## src/rtl/vedic_mult_pipe.sv

```systemverilog
// rtl/vedic_mult_pipe.sv - fully pipelined recursive Vedic (Urdhva-Tiryagbhyam) multiplier
//
// Computes WIDTH x WIDTH -> 2*WIDTH. The product is built as a tree: 2x2 products
// first, then 4x4 from four 2x2 results, and so on up to WIDTH. There is one register
// stage per tree level, so LAT = log2(WIDTH) cycles from accept to out_valid.
//
// Optional feature macro: VEDIC_SIGNED_EN
//   defined   : the op_signed port exists. op_signed=1 treats a and b as two's complement.
//               Stage 0 takes magnitudes, the sign rides down the pipe, and the final
//               stage negates the result.
//   undefined : unsigned only. There is no op_signed port.
//
// Parameters
//   WIDTH      operand width; power of two, 4..32
//   TAG_W      sideband tag width (>=1)
// Ports
//   clk        rising-edge clock
//   rst        synchronous active-high reset; discards everything in flight
//   in_valid   operand pair valid
//   in_ready   pipe can accept this cycle (= ~stall, independent of in_valid)
//   a, b       multiplicand / multiplier
//   in_tag     sideband tag carried with the pair
//   op_signed  two's-complement mode (VEDIC_SIGNED_EN only)
//   out_valid  product valid
//   out_ready  downstream accepts product
//   p          product, 2*WIDTH bits
//   out_tag    tag of the pair that produced p

module vedic_mult_pipe #(
    parameter int WIDTH = 8,
    parameter int TAG_W = 4
) (
    input  logic               clk,
    input  logic               rst,
    input  logic               in_valid,
    output logic               in_ready,
    input  logic [WIDTH-1:0]   a,
    input  logic [WIDTH-1:0]   b,
    input  logic [TAG_W-1:0]   in_tag,
`ifdef VEDIC_SIGNED_EN
    input  logic               op_signed,
`endif
    output logic               out_valid,
    input  logic               out_ready,
    output logic [2*WIDTH-1:0] p,
    output logic [TAG_W-1:0]   out_tag
);

    localparam int LAT = $clog2(WIDTH);

    if (WIDTH < 4 || WIDTH > 32 || (WIDTH & (WIDTH - 1)) != 0) begin : g_bad_width
        $error("vedic_mult_pipe: WIDTH must be a power of two in 4..32");
    end
    if (TAG_W < 1) begin : g_bad_tag
        $error("vedic_mult_pipe: TAG_W must be >= 1");
    end

    // 2x2 Urdhva step: vertical a0b0, crosswise a1b0+a0b1, vertical a1b1 plus carry.
    function automatic logic [3:0] vedic2x2(input logic [1:0] x, input logic [1:0] y);
        logic v0, x1y0, x0y1, c1, v1;
        v0   = x[0] & y[0];
        x1y0 = x[1] & y[0];
        x0y1 = x[0] & y[1];
        c1   = x1y0 & x0y1;
        v1   = x[1] & y[1];
        return {v1 & c1, v1 ^ c1, x1y0 ^ x0y1, v0};
    endfunction

    // Backpressure is a single global stall: all stages hold together while the
    // product at the output is waiting.
    logic stall;
    logic advance;

    assign stall    = out_valid & ~out_ready;
    assign advance  = ~stall;
    assign in_ready = advance;

    // Operand conditioning (stage 0, combinational)
    logic [WIDTH-1:0] a_mag;
    logic [WIDTH-1:0] b_mag;

`ifdef VEDIC_SIGNED_EN
    logic           neg_in;
    logic [LAT-1:1] neg_q;

    // Magnitude of -2^(W-1) is 2^(W-1), which fits as an unsigned WIDTH-bit value.
    assign a_mag  = (op_signed && a[WIDTH-1]) ? -a : a;
    assign b_mag  = (op_signed && b[WIDTH-1]) ? -b : b;
    assign neg_in = op_signed & (a[WIDTH-1] ^ b[WIDTH-1]);

    // The sign is needed only as input to the last stage, so it is piped through
    // stages 1..LAT-1.
    always_ff @(posedge clk) begin
        if (rst) begin
            neg_q <= '0;
        end else if (advance) begin
            neg_q[1] <= neg_in;
            for (int s = 2; s < LAT; s++) begin
                neg_q[s] <= neg_q[s-1];
            end
        end
    end
`else
    assign a_mag = a;
    assign b_mag = b;
`endif

    // Product tree: level k holds D*D sub-products of N-bit chunks (N = 2^k).
    // Sub-product (i,j) is chunk i of a times chunk j of b. It is 2N bits wide and
    // packed at offset (i*D + j)*2N.
    for (genvar k = 1; k <= LAT; k++) begin : g_lvl
        localparam int N  = 1 << k;
        localparam int D  = WIDTH / N;
        localparam int QW = 2 * N * D * D;

        logic [QW-1:0] nxt;
        logic [QW-1:0] q;

        if (k == 1) begin : g_leaf
            for (genvar i = 0; i < D; i++) begin : g_i
                for (genvar j = 0; j < D; j++) begin : g_j
                    assign nxt[(i*D+j)*4 +: 4] = vedic2x2(a_mag[2*i +: 2], b_mag[2*j +: 2]);
                end
            end
        end else begin : g_node
            localparam int H  = N / 2;
            localparam int PD = 2 * D;

            for (genvar i = 0; i < D; i++) begin : g_i
                for (genvar j = 0; j < D; j++) begin : g_j
                    logic [N-1:0]   ll;
                    logic [N-1:0]   lh;
                    logic [N-1:0]   hl;
                    logic [N-1:0]   hh;
                    logic [N:0]     mid;
                    logic [2*N-1:0] sum;

                    // Halves from the previous level. Each is an N-bit product of H-bit chunks.
                    assign ll = g_lvl[k-1].q[((2*i)  *PD + 2*j  )*N +: N];
                    assign lh = g_lvl[k-1].q[((2*i)  *PD + 2*j+1)*N +: N];
                    assign hl = g_lvl[k-1].q[((2*i+1)*PD + 2*j  )*N +: N];
                    assign hh = g_lvl[k-1].q[((2*i+1)*PD + 2*j+1)*N +: N];

                    // The crosswise sum keeps its carry. {hh,ll} places HH<<N and LL directly.
                    assign mid = {1'b0, lh} + {1'b0, hl};
                    assign sum = {hh, ll} + ({{(N-1){1'b0}}, mid} << H);

`ifdef VEDIC_SIGNED_EN
                    if (k == LAT) begin : g_neg
                        assign nxt[(i*D+j)*2*N +: 2*N] = neg_q[LAT-1] ? -sum : sum;
                    end else begin : g_pass
                        assign nxt[(i*D+j)*2*N +: 2*N] = sum;
                    end
`else
                    assign nxt[(i*D+j)*2*N +: 2*N] = sum;
`endif
                end
            end
        end

        // Data registers load even for bubbles. out_valid masks stale contents.
        always_ff @(posedge clk) begin
            if (rst) begin
                q <= '0;
            end else if (advance) begin
                q <= nxt;
            end
        end
    end

    // Valid bits and tags travel with the data.
    logic [LAT:1]     vld_q;
    logic [TAG_W-1:0] tag_q [1:LAT];

    always_ff @(posedge clk) begin
        if (rst) begin
            vld_q <= '0;
            for (int s = 1; s <= LAT; s++) begin
                tag_q[s] <= '0;
            end
        end else if (advance) begin
            vld_q    <= {vld_q[LAT-1:1], in_valid};
            tag_q[1] <= in_tag;
            for (int s = 2; s <= LAT; s++) begin
                tag_q[s] <= tag_q[s-1];
            end
        end
    end

    assign out_valid = vld_q[LAT];
    assign out_tag   = tag_q[LAT];
    assign p         = g_lvl[LAT].q;

endmodule

```

## config.mk

```make
export PLATFORM = ihp-sg13g2
export DESIGN_NAME = vedic_mult_pipe
export DESIGN_NICKNAME = d
export VERILOG_FILES = /design/src/rtl/vedic_mult_pipe.sv
export SDC_FILE = /design/constraint.sdc
export NUM_CORES = 1
export LEC_CHECK = 0
export ABC_AREA = 0
export CAP_MARGIN = 20
export CORE_MARGIN = 17
export CORE_UTILIZATION = 44
export CTS_BUF_LIST = sg13g2_buf_16
export CTS_CLUSTER_DIAMETER = 200
export DETAILED_ROUTE_END_ITERATION = 8
export DONT_BUFFER_PORTS = 1
export GPL_ROUTABILITY_DRIVEN = 0
export RECOVER_POWER = 25
export SYNTH_ARGS = -nofsm -noshare
export SYNTH_HDL_FRONTEND = slang
export SYNTH_SLANG_ARGS = --single-unit
```

## constraint.sdc

```tcl
create_clock -name clk -period 2.37 [get_ports clk]
set_input_delay 0.3555 -clock clk [delete_from_list [all_inputs] [get_ports clk]]
set_output_delay 0.3555 -clock clk [all_outputs]
set_load 0.05 [all_outputs]
```

==> run_results.csv, run 1 <==
group,metric,value,unit
pwr,pwr-share-comb,5.2,%
die,start_util,45.35,%
pwr,clkPwrFrac,52.7,%
worst_setup_path,crit_type,"flop to flop",
worst_setup_path,cp_max_fo,4,
yosys,synth_comb_area_leader,"simple AND/OR/NAND/NOR gates",
cts,cts-root-buf,"buf_16",
die,core-area,32320,sq um
cells_and_area,final_cell_mix,"nand2_1, nor2_1, dfrbpq_1, tiehi, a21oi_1",
timing,fanout_violations,1,
timing,finalCriticalPeriod,2251,ps
yosys,yosysTopAreaCell,"dfrbpq_1",
cells_and_area,syn2layout_area_growth,18.76,%
pwr,p_per_area,432.6,nW/um^2
die,die_height,216.5,um
yosys,post_synth_instance_area,14660,sq um
global_route,grt_pass1_vias,6930,
cells_and_area,nets,1203,
pwr,sequentialPowerShare,42.1,%
timing,clock_skew,8.351,ps
cts,cts.sinks,127,
timing,worst_pin_slew,345.8,ps
route,drt-wirelength-per-cell,22.15,um
global_route,antenna_found_initial,0,
timing,slew_headroom,86.21,%
yosys,ys_top_cells_by_area,"dfrbpq_1, nand2_1, xnor2_1, nor2_1, a21oi_1",
die,rows,47,
outcome,violations,"max-fanout violations",
pwr,internal-power,0.006212,W
timing,setup_tns,0,ps
cells_and_area,final_common_cell,"nand2_1",
worst_setup_path,crit_path_start_kind,"flop",
worst_setup_path,setup.worst_path.end_class,"flop",
timing,finalSetupViolations,0,
yosys,ys_warn_count,2,
yosys,ys_ff_latch,127,
yosys,synth_area_per_cell,14.00,sq um
route,vias_per_cell,5.832,
route,drc,0,
global_route,grt_max_degree,133,
global_route,grt_overflow,0,
placed_design,dp_hpwl,18490,um
pwr,p_sw,0.001319,W
yosys,synth_top_area_share,42.45,%
timing,maxSlewViolCount,0,
cells_and_area,diodes,0,
worst_setup_path,critPathRequiredTime,2530,ps
route,firstDrtPassIters,5,
timing,hold_viol_final,0,
cts,cts-buffers-inserted,49,
hold_path,min_path_cells,1,
timing,period_share,94.96,%
route,vias,6870,
die,die_area,46880,sq um
worst_setup_path,max_stage_delay,270,ps
cts,hold_buffers,0,
worst_setup_path,arrival,2410,ps
timing,rsz0062_at_grt,"yes",
cts,clk_latency,290,ps
pwr,vdd_drop_max,6.159,mV
run,maxCapViolCount,0,
route,drt-initial-drc-count,282,
placed_design,port_buffers,0,
global_route,grt_pass1_wl,42460,um
hold_path,holdCritPathClass,"input pin to flop",
worst_setup_path,cpMostUsedCell,"a221oi_1",
die,tap_cells,0,
die,die_x,216.5,um
yosys,yosysSeqAreaShare,42.45,%
worst_setup_path,reg2reg_depth,11,
timing,fmax,444.3,MHz
cts,cts_buffer_depth,3,
worst_setup_path,cp_cell_sequence,"xnor2_1 > nand3b_1 > nand3_1 > a221oi_1 > a21oi_1 > a221oi_1 > a22oi_1 > a21o_1 > a221oi_1 > and4_1 > nor4_2",
yosys,synth_compound_area_share,14.19,%
route,antenna_left,0,
yosys,synth_cell_types,37,
pwr,p_leak,1029,nW
pwr,swShare,17.52,%
die,ios,46,
outcome,status,"finished with violations",
yosys,syn_inst,1047,
global_route,track_usage,7.530,%
cts,htreeDepth,5,
worst_setup_path,cp_slowest_cell,"a221oi_1",
yosys,muxShareOfSynthArea,0.1238,%
cts,tritoncts,"built",
route,drt-total-wl,26100,um
yosys,synth-simple-area-share,26.66,%
cts,clkTransAtPathRegs,20,ps
yosys,synth_xor_xnor_area_share,10.20,%
timing,whs,149.0,ps
cells_and_area,drive_above_1_share,5.093,%
-- sequential cells by signal (all words and copies together), names as in the netlist --
name and flops:
g_lvl.q 96, p 16, tag_q 12, vld_q 3
-- logic make-up (layout without fill, tap and decap cells) --
| group | Yosys count | after routing |
|---|---|---|
| AOI/OAI and AO/OA | 208 | 208 |
| xor gates and xnor gates | 103 | 103 |
| buffers and inverters | 126 | 131 |
| DFF | 127 | 127 |
| muxes | 1 | 1 |
| other | 1 | 127 |
| and+or+nand+nor | 481 | 481 |
-- critical path: cells and delay by family (launching register included) --
family	cells	cell delay (ps)
compound gates	6	1180
simple gates	4	540
flops	1	220
xor+xnor	1	190
-- cell usage after synthesis --
cell type / n
and3_1: 9
and2_2: 1
nor2b_1: 6
buf_2: 3
a21oi_2: 4
buf_1: 90
or3_1: 2
inv_1: 30
a21o_1: 11
or2_2: 2
or2_1: 11
dfrbpq_1: 127
nor4_1: 5
and4_1: 3
nand4_1: 18
nand3_1: 22
a21oi_1: 105
tiehi: 1
buf_4: 1
xnor2_1: 73
or3_2: 1
a221oi_1: 15
xor2_1: 30
and2_1: 10
mux2_1: 1
nor4_2: 1
nand3b_1: 2
buf_8: 1
nor3_1: 40
nand2b_1: 17
or4_1: 1
nand2_1: 192
o21ai_1: 45
nor3_2: 1
nor2_1: 137
buf_16: 1
a22oi_1: 28
-- final cells by class --
class	count	area (sq um)
clock buffer	49	2223
clock inverter	1	5.443
fill	1850	14910
inverter	30	163.3
multi-input combinational	793	7503
sequential	127	6222
tie	127	921.7
timing repair buffer	51	372.0
-- worst paths after layout --
check	startpoint	end	slack, ps
hold / removal	rst	g_lvl[2].q[29]$_SDFFE_PP0N_	150
setup / recovery	g_lvl[2].q[9]$_SDFFE_PP0N_	p[12]$_SDFFE_PP0N_	120
setup reg to reg	g_lvl[2].q[9]$_SDFFE_PP0N_	p[12]$_SDFFE_PP0N_	120
hold reg to reg	tag_q[0][5]$_SDFFCE_PN0P_	tag_q[0][5]$_SDFFCE_PN0P_	290
-- power groups by stage --
stage               Combinational [W]  Sequential, W  Clock (W)
CTS                          0.000389        0.00317    0.00399
finish                       0.000392        0.00317    0.00397
floorplan                    0.000386        0.00315          0
global route                 0.000450        0.00318    0.00410
global placement             0.000380        0.00319          0
detailed placement           0.000386        0.00319          0
-- per-stage QoR --
| stage | util [%] | total power, W | setup slack [ps] | cell area [sq um] | instances |
|---|---|---|---|---|---|
| 6_report | 53.87 | 0.007532 | 119.4 | 17410 | 1178 |
| 5_1_grt | 53.87 | 0.007737 | -30.72 | 17410 | 1178 |
| 4_1_cts | 53.80 | 0.007556 | 109.1 | 17390 | 1175 |
| 3_5_place_dp | 46.90 | 0.003576 | 121.1 | 15160 | 1125 |
| 3_3_place_gp | 46.90 | 0.003567 | 174.6 | 15160 | 1125 |
| 2_1_floorplan | - | 0.003533 | 314.3 | 15570 | 1173 |
-- per-layer routing --
metal | up-vias | track usage (%) | routed length (um)
Metal1 | 3711 | - | -
Metal2 | 3073 | 18.09 | 13650
Metal3 | 86 | 12.61 | 12020
Metal4 | 0 | 0 | 431
Metal5 | - | 0 | 0
-- timing repair --
item                                    4_1_cts  5_1_grt
endpoints found under the setup margin        0        4
setup buffers                                 0        3
resized for setup                             0        0
No activity file was read; power rests on OpenSTA's default activity.
==> run 2: changes to the inputs <==
- CELL_PAD_IN_SITES_DETAIL_PLACEMENT: unset -> 0
- CELL_PAD_IN_SITES_GLOBAL_PLACEMENT: unset -> 1
- PLACE_DENSITY_LB_ADDON: unset -> 0.1
==> run 2 against run 1 <==
Net effect: the run still ends with max-fanout violations unresolved; setup slack better by 82 ps; sequential power about the same; first-iteration DRC count fell by 17%; final cell count up 0.59%; utilization up 0.21 points; via count shrank 0.60%; critical path type unchanged.
==> run_results.csv, run 2 (synthesized netlist as in run 1, its figures left out) <==
group,metric,value,unit
worst_setup_path,crit_path_start_kind,"flop",
pwr,vdd_drop_max,16.57,mV
route,vias,6829,
pwr,p_leak,1020,nW
cells_and_area,drive_above_1_share,5.654,%
global_route,grt_pass1_vias,7011,
cts,tritoncts,"built",
timing,finalCriticalPeriod,2169,ps
route,vias_per_cell,5.763,
die,tap_cells,0,
die,ios,46,
timing,finalSetupViolations,0,
timing,clock_skew,18.05,ps
timing,hold_viol_final,0,
cells_and_area,final_common_cell,"nand2_1",
global_route,track_usage,7.648,%
pwr,p_per_area,431.5,nW/um^2
cts,clkTransAtPathRegs,20,ps
global_route,antenna_found_initial,0,
cells_and_area,largest_reg_flops,96,
cts,htreeDepth,5,
timing,worst_pin_slew,411.1,ps
global_route,grt_overflow,0,
worst_setup_path,cp-startpoint,"g_lvl[2].q[9]$_SDFFE_PP0N_",
cells_and_area,diodes,0,
global_route,grt_max_degree,133,
timing,slew_headroom,83.60,%
die,die_x,216.5,um
cells_and_area,syn2layout_area_growth,19.22,%
worst_setup_path,critPathRequiredTime,2540,ps
worst_setup_path,setup.worst_path.end_class,"flop",
global_route,grt_pass1_wl,42510,um
timing,fmax,461.1,MHz
cells_and_area,regMostFlops,"g_lvl.q",
cts,cts_buffer_depth,3,
cells_and_area,nets,1210,
outcome,violations,"max-fanout violations",
cells_and_area,fin_util,54.07,%
worst_setup_path,r2r_start,"g_lvl[2].q[9]$_SDFFE_PP0N_",
cts,cts-buffers-inserted,49,
timing,period_share,91.51,%
route,drc,0,
cells_and_area,fin_cells,1185,
cts,cts-root-buf,"buf_16",
cts,cts.sinks,127,
outcome,status,"finished with violations",
route,wl_metal2,13070,um
placed_design,dp_hpwl,18780,um
cts,clk_latency,300,ps
placed_design,place_area,15170,sq um
cells_and_area,finalInstanceArea,17480,sq um
worst_setup_path,crit_type,"flop to flop",
placed_design,port_buffers,0,
worst_setup_path,r2r_slack,200,ps
route,drt-total-wl,26460,um
cells_and_area,final_cell_mix,"nand2_1, nor2_1, tiehi, dfrbpq_1, a21oi_1",
route,antenna_left,0,
placed_design,placed_cells,1125,
die,core-area,32320,sq um
hold_path,holdCritPathClass,"input pin to flop",
die,rows,47,
worst_setup_path,reg2reg_depth,14,
route,wl_metal3,12880,um
timing,maxSlewViolCount,0,
worst_setup_path,arrival,2340,ps
die,die_area,46880,sq um
route,drt-wirelength-per-cell,22.33,um
worst_setup_path,endpoint,"p[12]$_SDFFE_PP0N_",
die,die_height,216.5,um
route,metal4_length,497,um
timing,fanout_violations,1,
die,start_util,45.35,%
run,maxCapViolCount,0,
route,drt-initial-drc-count,234,
route,firstDrtPassIters,4,
worst_setup_path,cp_max_fo,4,
worst_setup_path,worstReg2RegEnd,"p[12]$_SDFFE_PP0N_",
## run 2: changes by cell type in the layout (fill, tap and decap cells not counted)
| cell | change |
|---|---|
| a21oi_1 | -1 |
| a21oi_2 | +1 |
| buf_1 | +2 |
| buf_2 | +5 |
| dfrbpq_1 | -1 |
| dfrbpq_2 | +1 |
## run 2: what timing repair did
item | CTS | global route
endpoints found under the setup margin | 0 | 4
hold buffers | 0 | 0
resized for setup | 0 | 3
setup buffers | 0 | 10
## run 2: metal layers
layer,vias to the layer above,track usage [%],share of wire (%)
Metal5,-,0,0.011
Metal4,2,0,1.9
Metal3,87,13.49,49
Metal2,3016,17.50,49
Metal1,3724,-,-
## run 2: critical path, cell delays in order, from the launching register on
cell and delay, ps:
dfrbpq_1 210, xnor2_1 150, nand3b_1 110, nand3_1 170
a221oi_1 230, buf_1 130, a21oi_1 70, a221oi_1 160
buf_2 120, a221oi_1 110, buf_2 130, nand3_1 50
and4_1 180, and4_1 180, nor4_2 40
## run 2: where the power goes
group	total [W]	internal (W)	switching [W]
sequential	0.00317	0.00305	0.000114
combinational	0.000393	0.000171	0.000222
clock	0.00398	0.00299	0.000991
total	0.00754	0.00621	0.00133
## run 2: worst min-delay path by stage
stage | startpoint | depth (start not counted) | slack [ps] | to
after CTS | in_tag[1] | 2 | 140 | tag_q[0][5]$_SDFFCE_PN0P_
after global placement | vld_q[1]$_SDFFE_PP0N_ | 2 | 280 | vld_q[1]$_SDFFE_PP0N_
after floorplan | vld_q[2]$_SDFFE_PP0N_ | 2 | 270 | vld_q[3]$_SDFFE_PP0N_
after global routing | in_tag[1] | 2 | 110 | tag_q[0][5]$_SDFFCE_PN0P_
after detailed placement | vld_q[2]$_SDFFE_PP0N_ | 2 | 280 | vld_q[3]$_SDFFE_PP0N_
final | rst | 1 | 130 | p[1]$_SDFFE_PP0N_
## run 2: final cells by class
cell class | count | area, sq um
clock buffers | 49 | 2223
clock inverters | 1 | 5.443
fillers | 1867 | 14840
inverters | 30 | 163.3
multi-input cells | 793 | 7508
flip-flops and latches | 127 | 6223
tie cells | 127 | 921.7
repair buffers | 58 | 431.8
## run 2: metrics by stage
| stage | hold slack [ps] | setup WS, ps | power (W) | TNS, ps |
|---|---|---|---|---|
| 6_report | 133.9 | 201.2 | 0.007542 | 0 |
| 5_1_grt | 110.2 | -36.87 | 0.007777 | -69.52 |
| 4_1_cts | 142.5 | 85.30 | 0.007585 | 0 |
| 3_5_place_dp | 284.8 | 108.0 | 0.003577 | 0 |
| 3_3_place_gp | 282.3 | 143.6 | 0.003573 | 0 |
| 2_1_floorplan | 270.1 | 314.3 | 0.003533 | 0 |
